<file path="src/rtl/register_forward_buffer.sv">
// Pending-write buffer between write-back and the register file: forwards the youngest
// uncommitted write per read port and commits the oldest entry as it shifts out.
module register_forward_buffer #(
    parameter int DEPTH      = 3,
    parameter int READ_PORTS = 2,
    parameter int DATA_WIDTH = 32,
    parameter int ADDR_WIDTH = 5,
    parameter int POS_WIDTH  = $clog2(DEPTH + 1)
) (
    input  logic                             clk,
    input  logic                             reset,
    input  logic                             stall,
    input  logic                             flush,
    input  logic                             push,
    input  logic [ADDR_WIDTH-1:0]            push_addr,
    input  logic                             push_float,
    input  logic [DATA_WIDTH-1:0]            push_data,
    input  logic [READ_PORTS*ADDR_WIDTH-1:0] read_addr,
    input  logic [READ_PORTS-1:0]            read_float,
    output logic [READ_PORTS-1:0]            hit,
    output logic [READ_PORTS*DATA_WIDTH-1:0] hit_data,
    output logic [READ_PORTS*POS_WIDTH-1:0]  position,
    output logic                             commit_valid,
    output logic [ADDR_WIDTH-1:0]            commit_addr,
    output logic                             commit_float,
    output logic [DATA_WIDTH-1:0]            commit_data
);

    // Entry DEPTH-1 is the youngest write, entry 0 the oldest (next to commit).
    logic [DEPTH-1:0]                 r_valid;
    logic [DEPTH-1:0][ADDR_WIDTH-1:0] r_addr;
    logic [DEPTH-1:0]                 r_float;
    logic [DEPTH-1:0][DATA_WIDTH-1:0] r_data;

    logic w_push_eff;

    // Integer r0 is hardwired to zero, so writes to it never enter the buffer.
    assign w_push_eff = push && !(!push_float && (push_addr == '0));

    always_ff @(posedge clk or posedge reset) begin
        if (reset) begin
            r_valid <= '0;
            r_addr  <= '0;
            r_float <= '0;
            r_data  <= '0;
        end else if (flush) begin
            r_valid <= '0;
        end else if (!stall) begin
            for (int k = 0; k < DEPTH - 1; k++) begin
                r_valid[k] <= r_valid[k+1];
                r_addr[k]  <= r_addr[k+1];
                r_float[k] <= r_float[k+1];
                r_data[k]  <= r_data[k+1];
            end
            r_valid[DEPTH-1] <= w_push_eff;
            r_addr[DEPTH-1]  <= push_addr;
            r_float[DEPTH-1] <= push_float;
            r_data[DEPTH-1]  <= push_data;
        end
    end

    assign commit_valid = r_valid[0] && !stall;
    assign commit_addr  = r_valid[0] ? r_addr[0]  : '0;
    assign commit_float = r_valid[0] ? r_float[0] : 1'b0;
    assign commit_data  = r_valid[0] ? r_data[0]  : '0;

    for (genvar p = 0; p < READ_PORTS; p++) begin : g_port
        logic [ADDR_WIDTH-1:0] w_raddr;
        logic                  w_rfloat;
        logic                  w_hit;
        logic [POS_WIDTH-1:0]  w_pos;
        logic [DATA_WIDTH-1:0] w_data;

        assign w_raddr  = read_addr[p*ADDR_WIDTH +: ADDR_WIDTH];
        assign w_rfloat = read_float[p];

        // Ascending scan so the highest (youngest) matching entry overrides older ones.
        always_comb begin
            w_hit  = 1'b0;
            w_pos  = POS_WIDTH'(DEPTH);
            w_data = '0;
            for (int k = 0; k < DEPTH; k++) begin
                if (r_valid[k] && (r_addr[k] == w_raddr) && (r_float[k] == w_rfloat)
                    && !(!w_rfloat && (w_raddr == '0))) begin
                    w_hit  = 1'b1;
                    w_pos  = POS_WIDTH'(k);
                    w_data = r_data[k];
                end
            end
        end

        assign hit[p]                              = w_hit;
        assign position[p*POS_WIDTH +: POS_WIDTH]  = w_pos;
        assign hit_data[p*DATA_WIDTH +: DATA_WIDTH] = w_data;
    end

endmodule
</file>
<file path="config.mk">
export PLATFORM = ihp-sg13g2
export DESIGN_NAME = register_forward_buffer
export DESIGN_NICKNAME = d
export VERILOG_FILES = /design/src/rtl/register_forward_buffer.sv
export SDC_FILE = /design/constraint.sdc
export NUM_CORES = 1
export LEC_CHECK = 0
export ABC_AREA = 1
export BUFFER_PORTS_ARGS = -buffer_cell sg13g2_buf_2
export CAP_MARGIN = 15
export CORE_ASPECT_RATIO = 1.2
export CORE_MARGIN = 24
export CORE_UTILIZATION = 40
export CTS_CLUSTER_SIZE = 4
export DETAILED_ROUTE_END_ITERATION = 10
export SLEW_MARGIN = 30
export SYNTH_ARGS = -nofsm -noshare
export SYNTH_HDL_FRONTEND = slang
export SYNTH_SLANG_ARGS = --single-unit
</file>
<file path="constraint.sdc">
create_clock -name clk -period 2.89 [get_ports clk]
set_input_delay 0 -clock clk [delete_from_list [all_inputs] [get_ports clk]]
set_output_delay 0 -clock clk [all_outputs]
set_load 0.02 [all_outputs]
</file>
==> impl_metrics.py, run 1 <==
metrics = {
    "die": {
        "die_h_um": 250.8,
        "tap_cells": 0,
        "core_sq_um": 33210,
        "die_area_sq_um": 54410,
        "die-width_um": 217.0,
        "rows": 52,
        "ioPinCount": 164,
        "start_util_pct": 41.27,
    },
    "logic_synthesis": {
        "synth_most_common_cell": "nor2_1",
        "synth_area_leaders": "dfrbpq_1, nor2_1, a21oi_2, nand2_1, nand3_1",
        "synthTopCellsByCount": "nor2_1, dfrbpq_1, nand2_1",
        "synth_area_sq_um": 13710,
        "synth_nets": 976,
        "netlist.area_leader.share_pct": 41.82,
        "ys_types": 28,
        "ys_seq_area_share_pct": 41.82,
        "avgSynthCellArea_sq_um": 14.88,
        "synth-main-ff-cell": "dfrbpq_1",
        "yosysWarnings": 1,
        "synth_cells": 921,
        "synth-seq-cells": 117,
        "synth_top_cell_by_area": "dfrbpq_1",
    },
    "place": {
        "dp_hpwl_um": 25970,
        "place.gp.congestion": 0.5187,
        "portBuffers": 163,
        "place_area_sq_um": 14740,
    },
    "global_route": {
        "antenna_found_initial": 0,
        "grt_max_degree": 17,
        "overflow": 0,
        "grt_pass1_wl_um": 50600,
        "grtUsageTotal_pct": 8.256,
        "grt_pass1_vias": 7033,
    },
    "sta": {
        "relSlewSlack_pct": 81.79,
        "slew_viol_final": 0,
        "finalSetupViolCount": 0,
        "fmax_ghz": 0.4869,
        "setup-tns-final_ps": 0,
        "rsz0062_at_grt": "false",
        "hold_viol": 0,
        "worst_pin_slew_ps": 456.6,
        "drv_fanout": 1,
        "period_share_pct": 71.07,
        "skew_ps": 13.77,
        "min_period_ps": 2054,
    },
    "cts": {
        "cts_resized": 0,
        "clk_pin_slew_ps": 20,
        "cts_sinks": 117,
        "cts_buffers": 49,
        "clockBufferDepth": 3,
        "h-tree-depth": 5,
        "cts_tree": "built",
        "cts_root_buffer": "buf_8",
        "cts_setup_buffers": 0,
        "insertion_delay_ps": 380,
    },
    "route": {
        "wl_metal4_um": 1017,
        "drt_iter0_drc": 410,
        "wl_um": 33920,
        "post_drt_wl_per_cell_um": 27.57,
        "vias": 6961,
        "viasPerCell": 5.659,
        "dr.pass1.iters": 4,
        "drc_errors": 0,
        "wl_metal3_um": 14610,
        "drt-metal2-wl_um": 18290,
        "ant_nets": 0,
    },
    "layout": {
        "n_antenna_cell": 0,
        "finish.net_count": 1276,
        "seq_area_sq_um": 5732,
        "layout-drive-gt1-share_pct": 25.45,
        "area_growth_pct": 24.35,
        "stdcell_area_sq_um": 17040,
        "fillCellCount": 1941,
        "multi_input_area_sq_um": 6216,
    },
    "pwr": {
        "p_leak_uw": 1.131,
        "power.density_nw_per_um2": 317.7,
        "ir_drop_mv": 12.75,
    },
    "critical_path": {
        "end_kind": "primary output",
        "start_kind": "register",
        "cp_max_fo": 8,
        "cp.arrival_ps": 2050,
        "required_ps": 2890,
        "worstSetupPathType": "reg -> out",
    },
    "outcome": {
        "status": "finished, violations left",
        "violations": "max-fanout violations",
    },
    "flow_run": {
        "drv_cap": 0,
    },
    "worst_hold_path": {
        "hold_class": "in -> reg",
    },
}
## placed cells by master, fill, tap and decap left out, types with 2 or more instances in the layout
cell / count
nand3_1: 76
a21oi_1: 70
nand2_2: 5
xor2_1: 15
a21oi_2: 68
nor3_1: 4
mux2_1: 34
dfrbpq_1: 117
inv_2: 4
nor2_2: 18
buf_1: 105
inv_4: 2
nor2_1: 176
buf_8: 33
nor2b_1: 7
o21ai_1: 49
xnor2_1: 11
nand2_1: 106
dlygate4sd3_1: 45
nand3b_1: 2
buf_2: 165
buf_16: 16
inv_1: 97
## metrics by stage
| step | instances | util (%) | setup WS, ps | hold WS [ps] | total power, uW |
|---|---|---|---|---|---|
| floorplan | 921 | - | 676.7 | 58.47 | 2926 |
| global placement | 1125 | 44.39 | 1178 | 182.4 | 3069 |
| detailed placement | 1125 | 44.39 | 1181 | 189.6 | 3078 |
| CTS | 1230 | 51.32 | 778.4 | 158.3 | 5433 |
| global route | 1230 | 51.32 | 591.9 | 103.6 | 5611 |
| finish | 1230 | 51.32 | 836.1 | 176.8 | 5414 |
## logic make-up after synthesis
| group | synth area share (%) |
|---|---|
| muxes | 4.501 |
| buffers and inverters | 12.83 |
| AOI/OAI and AO/OA | 15.08 |
| and+or+nand+nor | 23.02 |
| DFF | 41.82 |
| xor gates and xnor gates | 2.754 |
## flip-flops by register name, indices dropped and copies added, names as in the netlist
register and flops:
r_data 96, r_valid 3, r_float 3, r_addr 15
## worst paths after layout
kind,endpoint,start,cells past startpoint,slack [ps]
worst max-delay path,hit_data[36],r_float[1],11,840
worst min-delay path,r_data[67],push_data[3],3,180
worst max register to register,r_valid[2],r_valid[2],3,2050
worst min register to register,r_valid[0],r_valid[1],2,290
max in group asynchronous,r_data[61],reset,6,1790
min in group asynchronous,r_data[82],reset,3,300
## report_power, final
group	internal (uW)	switching, uW	total, uW
Clock	1650	659	2310
Sequential	2500	172	2670
Combinational	211	227	438
Total	4360	1060	5410
## layout make-up
type / instances / share of cell area (%)
timing repair buffer: 315 / 17.57
clock inverter: 11 / 0.3513
inverter: 93 / 3.151
sequential: 117 / 33.63
clock buffer: 49 / 8.826
multi-input combinational: 645 / 36.47
## worst max-delay path: stages (launching register included)
cell and delay (ps):
dfrbpq_1 230, xnor2_1 130, nand2_1 70, nor2_1 70
nand3_1 380, buf_1 220, buf_1 150, buf_1 140
nor2_1 90, nor2_2 50, a21oi_2 60, buf_2 100
## layer usage
metal,track usage [%],up-vias,share of wire [%]
Metal5,0,-,0
Metal4,0.2618,0,3.0
Metal3,12.70,141,43
Metal2,21.08,3148,54
Metal1,-,3672,-
## repair_timing
action	in CTS	in global routing
endpoints found under the hold margin	44	0
hold buffers	45	0
setup endpoints to repair	0	0
Note: power is estimated with default switching activity, not from simulation.
==> inputs of run 2 (changes only) <==
clock period = 1.7 ns   (was 2.89 ns; I/O delays follow)
==> run 2 against run 1 <==
  * The flow still finishes with violations (max-fanout violations)
  * Critical path depth unchanged
  * Sequential share of layout area shrank 1.1 points
  * Setup slack got worse by 760 ps
  * Clock skew is 6.7 ps lower
  * Register-to-register slack worse by 1200 ps
  * Clock-buffer cell count unchanged
  * Worst hold slack worse by 110 ps
  * First-iteration DRC count is 12% lower
  * Routed wire length up 0.92%
  * Power up 70%
  * Combinational power increased by 76%
  * Critical path type unchanged
  * Largest cell class unchanged
==> impl_metrics.py, run 2 (synthesis results as in run 1) <==
metrics = {
    "die": {
        "die_h_um": 250.8,
        "die_area_sq_um": 54410,
        "die-width_um": 217.0,
        "rows": 52,
        "ioPinCount": 164,
        "start_util_pct": 41.27,
        "core_sq_um": 33210,
        "tap_cells": 0,
    },
    "route": {
        "dr.pass1.iters": 4,
        "drt_iter0_drc": 362,
        "vias": 7158,
        "ant_nets": 0,
        "viasPerCell": 5.704,
        "post_drt_wl_per_cell_um": 27.27,
        "drc_errors": 0,
        "wl_um": 34230,
    },
    "pwr": {
        "p_leak_uw": 1.096,
        "seq_power_share_pct": 49.2,
        "power.density_nw_per_um2": 522.5,
        "p_int_uw": 7421,
        "clockPowerShare_pct": 42.5,
        "ir_drop_mv": 8.613,
        "combinationalPowerShare_pct": 8.3,
        "swShare_pct": 19.53,
        "power_switching_uw": 1801,
    },
    "cts": {
        "cts_sinks": 117,
        "clockBufferDepth": 3,
        "cts_root_buffer": "buf_8",
        "insertion_delay_ps": 370,
        "h-tree-depth": 5,
        "clk_pin_slew_ps": 20,
        "cts_buffers": 49,
        "cts_tree": "built",
    },
    "flow_run": {
        "drv_cap": 0,
    },
    "outcome": {
        "violations": "max-fanout violations",
        "status": "finished, violations left",
    },
    "sta": {
        "hold_viol": 0,
        "drv_fanout": 1,
        "min_period_ps": 1622,
        "fmax_ghz": 0.6165,
        "worst_pin_slew_ps": 364.6,
        "setup-tns-final_ps": 0,
        "slew_viol_final": 0,
        "relSlewSlack_pct": 85.46,
        "finalSetupViolCount": 0,
        "period_share_pct": 95.42,
        "skew_ps": 7.081,
    },
    "layout": {
        "area_growth_pct": 28.81,
        "top_regs": "r_data: 96 flops, r_addr: 15 flops",
        "n_antenna_cell": 0,
        "finalNonFillerCells": 1255,
        "final_cell_mix": "buf_2, nor2_1, dfrbpq_1",
        "final_common_cell": "buf_2",
        "largest_reg_flops": 96,
        "finish.net_count": 1301,
        "largest_register": "r_data",
        "layout-drive-gt1-share_pct": 30.20,
    },
    "critical_path": {
        "worstSetupPathType": "reg -> out",
        "worst-r2r-cell-count": 3,
        "start_kind": "register",
        "cp_max_fo": 8,
        "cp.arrival_ps": 1620,
        "required_ps": 1700,
        "end_kind": "primary output",
    },
    "global_route": {
        "grt_pass1_vias": 7266,
        "grtUsageTotal_pct": 8.293,
        "grt_max_degree": 17,
        "overflow": 0,
        "antenna_found_initial": 0,
        "grt_pass1_wl_um": 51350,
    },
    "place": {
        "portBuffers": 163,
        "dp.cells": 1138,
        "place.gp.congestion": 0.5273,
        "dp_hpwl_um": 26360,
    },
    "worst_hold_path": {
        "hold_class": "in -> reg",
        "min_path_cells": 5,
    },
}
-- run 2: cell count changes in the layout (fill, tap and decap cells not counted), sizes merged --
cell         previous run  this run
dlygate4sd3            45        43
buf                   319       346
-- run 2: area by class of cell --
type                    instances  area, sq um
clock inverters                11        59.88
fillers                      1951        15560
multi-input cells             645         6256
inverters                      93        540.7
flip-flops and latches        117         5739
repair buffers                340         3554
clock buffers                  49         1504
-- run 2: timing repair --
item / 4_1_cts / 5_1_grt
setup buffers: 5 / 9
hold endpoints to repair: 42 / 0
pin swaps: 4 / 9
hold buffers: 43 / 0
resized for setup: 18 / 53
endpoints found under the setup margin: 65 / 72
-- run 2: path summary, 6_finish.rpt --
kind                             from           end  slack (ps)
min reg2reg                r_valid[1]    r_valid[0]         290
max reg2reg                r_valid[2]    r_valid[2]         870
max                         r_addr[0]  hit_data[47]          80
max in group asynchronous       reset    r_addr[14]         780
min                             flush    r_data[20]          70
min in group asynchronous       reset    r_data[88]         330
-- run 2: critical path, stage by stage, from the launching register on --
cell and delay [ps]:
dfrbpq_1 190, inv_2 50, nor2_1 60, nor3_2 110, nand3_1 120, nor2_2 110
buf_8 100, buf_4 90, buf_4 110, nand3_1 110, a21oi_2 90, buf_2 110
-- run 2: power groups by stage --
stage / Combinational (uW) / Clock [uW] / Sequential, uW
after floorplan: 497 / 0 / 4460
after global placement: 677 / 0 / 4550
after detailed placement: 687 / 0 / 4550
after CTS: 755 / 3940 / 4530
after global routing: 856 / 4100 / 4580
final: 769 / 3920 / 4540
-- run 2: layer usage --
layer   GRT usage, %  wire [um]  vias to the layer above
Metal1             -          -                     3728
Metal2         21.39      18710                     3305
Metal3         12.80      14880                      125
Metal4             0        644                        0
Metal5             0          0                        -
-- run 2: stage by stage --
stage | setup slack, ps | cell area [sq um] | power, uW | hold WS (ps) | utilization [%]
2_1_floorplan | 466.4 | 13710 | 4958 | 58.47 | -
3_3_place_gp | 257.9 | 14920 | 5228 | 175.9 | 44.91
3_5_place_dp | 264.8 | 14920 | 5241 | 178.5 | 44.91
4_1_cts | 6.711 | 17310 | 9232 | 81.03 | 52.11
5_1_grt | -34.40 | 17650 | 9536 | 114.7 | 53.16
6_report | 77.82 | 17650 | 9224 | 65.21 | 53.16
==> inputs of run 3 (changes only) <==
CORE_UTILIZATION = 50   (was 40)
PLACE_DENSITY = 0.77   (was default)
==> run 3 against run 2 <==
  * The run still ends with max-fanout violations unresolved
  * Die area down 16%
  * Sequential share of layout area is 0.28 points higher
  * Via count up 1.8%
  * Clock-buffer cell count stayed put
  * Design area fell by 0.59%
  * Global-route usage grew 1.3 points
  * Sequential power hardly changed
  * Core utilization increased by 12 points
  * First-iteration DRC count rose by 1.7%
  * Maximum frequency increased by 0.40%
  * Power about the same
  * Clock skew is 1.2 ps lower
  * Critical path type unchanged
==> impl_metrics.py, run 3 (synthesis results as in run 1) <==
metrics = {
    "layout": {
        "finish.net_count": 1297,
        "area_growth_pct": 28.05,
        "final_common_cell": "buf_2",
        "fin_util_pct": 65.54,
        "largest_register": "r_data",
        "stdcell_area_sq_um": 17550,
        "layout-drive-gt1-share_pct": 30.30,
        "top_regs": "r_data: 96 flops, r_addr: 15 flops",
        "largest_reg_flops": 96,
        "n_antenna_cell": 0,
        "final_cell_mix": "buf_2, nor2_1, nand2_1",
    },
    "route": {
        "dr.pass1.iters": 5,
        "vias": 7290,
        "drt_iter0_drc": 368,
        "ant_nets": 0,
        "viasPerCell": 5.827,
        "wl_um": 33370,
        "drc_errors": 0,
        "post_drt_wl_per_cell_um": 26.68,
    },
    "sta": {
        "skew_ps": 5.896,
        "period_share_pct": 95.04,
        "worst_pin_slew_ps": 243.0,
        "fmax_ghz": 0.6189,
        "setup_ws_ps": 84.29,
        "hold_viol": 0,
        "min_period_ps": 1616,
        "relSlewSlack_pct": 90.31,
        "finalSetupViolCount": 0,
        "slew_viol_final": 0,
        "drv_fanout": 1,
        "setup-tns-final_ps": 0,
    },
    "place": {
        "dp_hpwl_um": 24680,
        "place.gp.congestion": 0.5540,
        "dp_slack_ps": 267.2,
        "portBuffers": 163,
        "place_area_sq_um": 14890,
    },
    "cts": {
        "insertion_delay_ps": 360,
        "cts_root_buffer": "buf_8",
        "h-tree-depth": 5,
        "clockBufferDepth": 3,
        "cts_buffers": 49,
        "cts_sinks": 117,
        "clk_pin_slew_ps": 20,
        "cts_tree": "built",
    },
    "critical_path": {
        "cp_max_fo": 8,
        "start_kind": "register",
        "crit_buf_inv": 5,
        "end_kind": "primary output",
        "cp.arrival_ps": 1620,
        "slowest_stage": "dfrbpq_2",
        "crit_path_frequent_cell": "nor2_1",
        "required_ps": 1700,
        "slowest_delay_ps": 210,
        "cp_cell_sequence": "xnor2_1 -> nand2_1 -> nor2_1 -> nand3_1 -> buf_4 -> buf_1 -> buf_8 -> buf_4 -> nor2_1 -> nor2_1 -> a21oi_2 -> buf_8",
        "worstSetupPathType": "reg -> out",
        "crit_family": "buffers and inverters",
    },
    "die": {
        "rows": 47,
        "ioPinCount": 164,
        "die_area_sq_um": 45680,
        "die_h_um": 229.4,
        "core_sq_um": 26780,
        "die-width_um": 199.1,
        "tap_cells": 0,
        "start_util_pct": 51.19,
    },
    "worst_hold_path": {
        "hold_class": "in -> reg",
    },
    "pwr": {
        "power.density_nw_per_um2": 525.5,
        "p_leak_uw": 0.7248,
        "ir_drop_mv": 21.30,
        "power_uw": 9224,
    },
    "global_route": {
        "antenna_found_initial": 0,
        "grt_pass1_vias": 7047,
        "grt_max_degree": 17,
        "overflow": 0,
        "grtUsageTotal_pct": 9.561,
        "grt_pass1_wl_um": 49840,
    },
    "outcome": {
        "violations": "max-fanout violations",
        "status": "finished, violations left",
    },
    "flow_run": {
        "drv_cap": 0,
    },
}
==> run 3: power breakdown <==
part | total, uW | internal [uW] | switching, uW
logic | 762 | 367 | 395
clock network | 3910 | 2800 | 1110
registers | 4550 | 4260 | 296
total | 9220 | 7420 | 1800
==> run 3: metal layers <==
layer / GRT usage, % / wire (um) / up-vias
Metal3: 14.34 / 14120 / 228
Metal2: 24.89 / 17870 / 3348
Metal5: 0 / 16 / -
Metal1: - / - / 3712
Metal4: 0.2258 / 1363 / 2
==> run 3: final timing paths <==
kind                                end  startpoint  cells after the start  slack (ps)
hold reg to reg              r_valid[1]  r_valid[2]                      2         290
setup / recovery           hit_data[60]  r_float[1]                     12          80
setup reg to reg             r_valid[2]  r_valid[2]                      3         850
min in group asynchronous    r_data[88]       reset                      3          70
max in group asynchronous     r_data[5]       reset                      4        1190
hold / removal               r_data[10]       flush                      5          20
==> run 3: cell type report <==
cell class / count / area, sq um
fill: 1338 / 9226
multi-input combinational: 645 / 6247
sequential: 117 / 5755
timing repair buffer: 336 / 3446
clock buffer: 49 / 1504
inverter: 93 / 538.9
clock inverter: 11 / 59.88
==> run 3: worst register-to-register path, stage delays in order, from the launching register on <==
cell and delay, ps:
dfrbpq_1 180, inv_1 70, o21ai_1 100, dlygate4sd3_1 380
==> run 3: what timing repair did <==
action	CTS	global route
hold endpoints to repair	41	0
endpoints found under the setup margin	55	67
setup buffers	4	10
hold buffers	43	0
resized for setup	20	52
pin swaps	3	7
gates cloned	0	0
==> run 3: through the flow <==
step,instances,hold WS (ps)
6_report,1251,18.76
5_1_grt,1251,24.26
4_1_cts,1242,48.04
3_5_place_dp,1135,180.8
3_3_place_gp,1135,177.5
2_1_floorplan,921,58.47
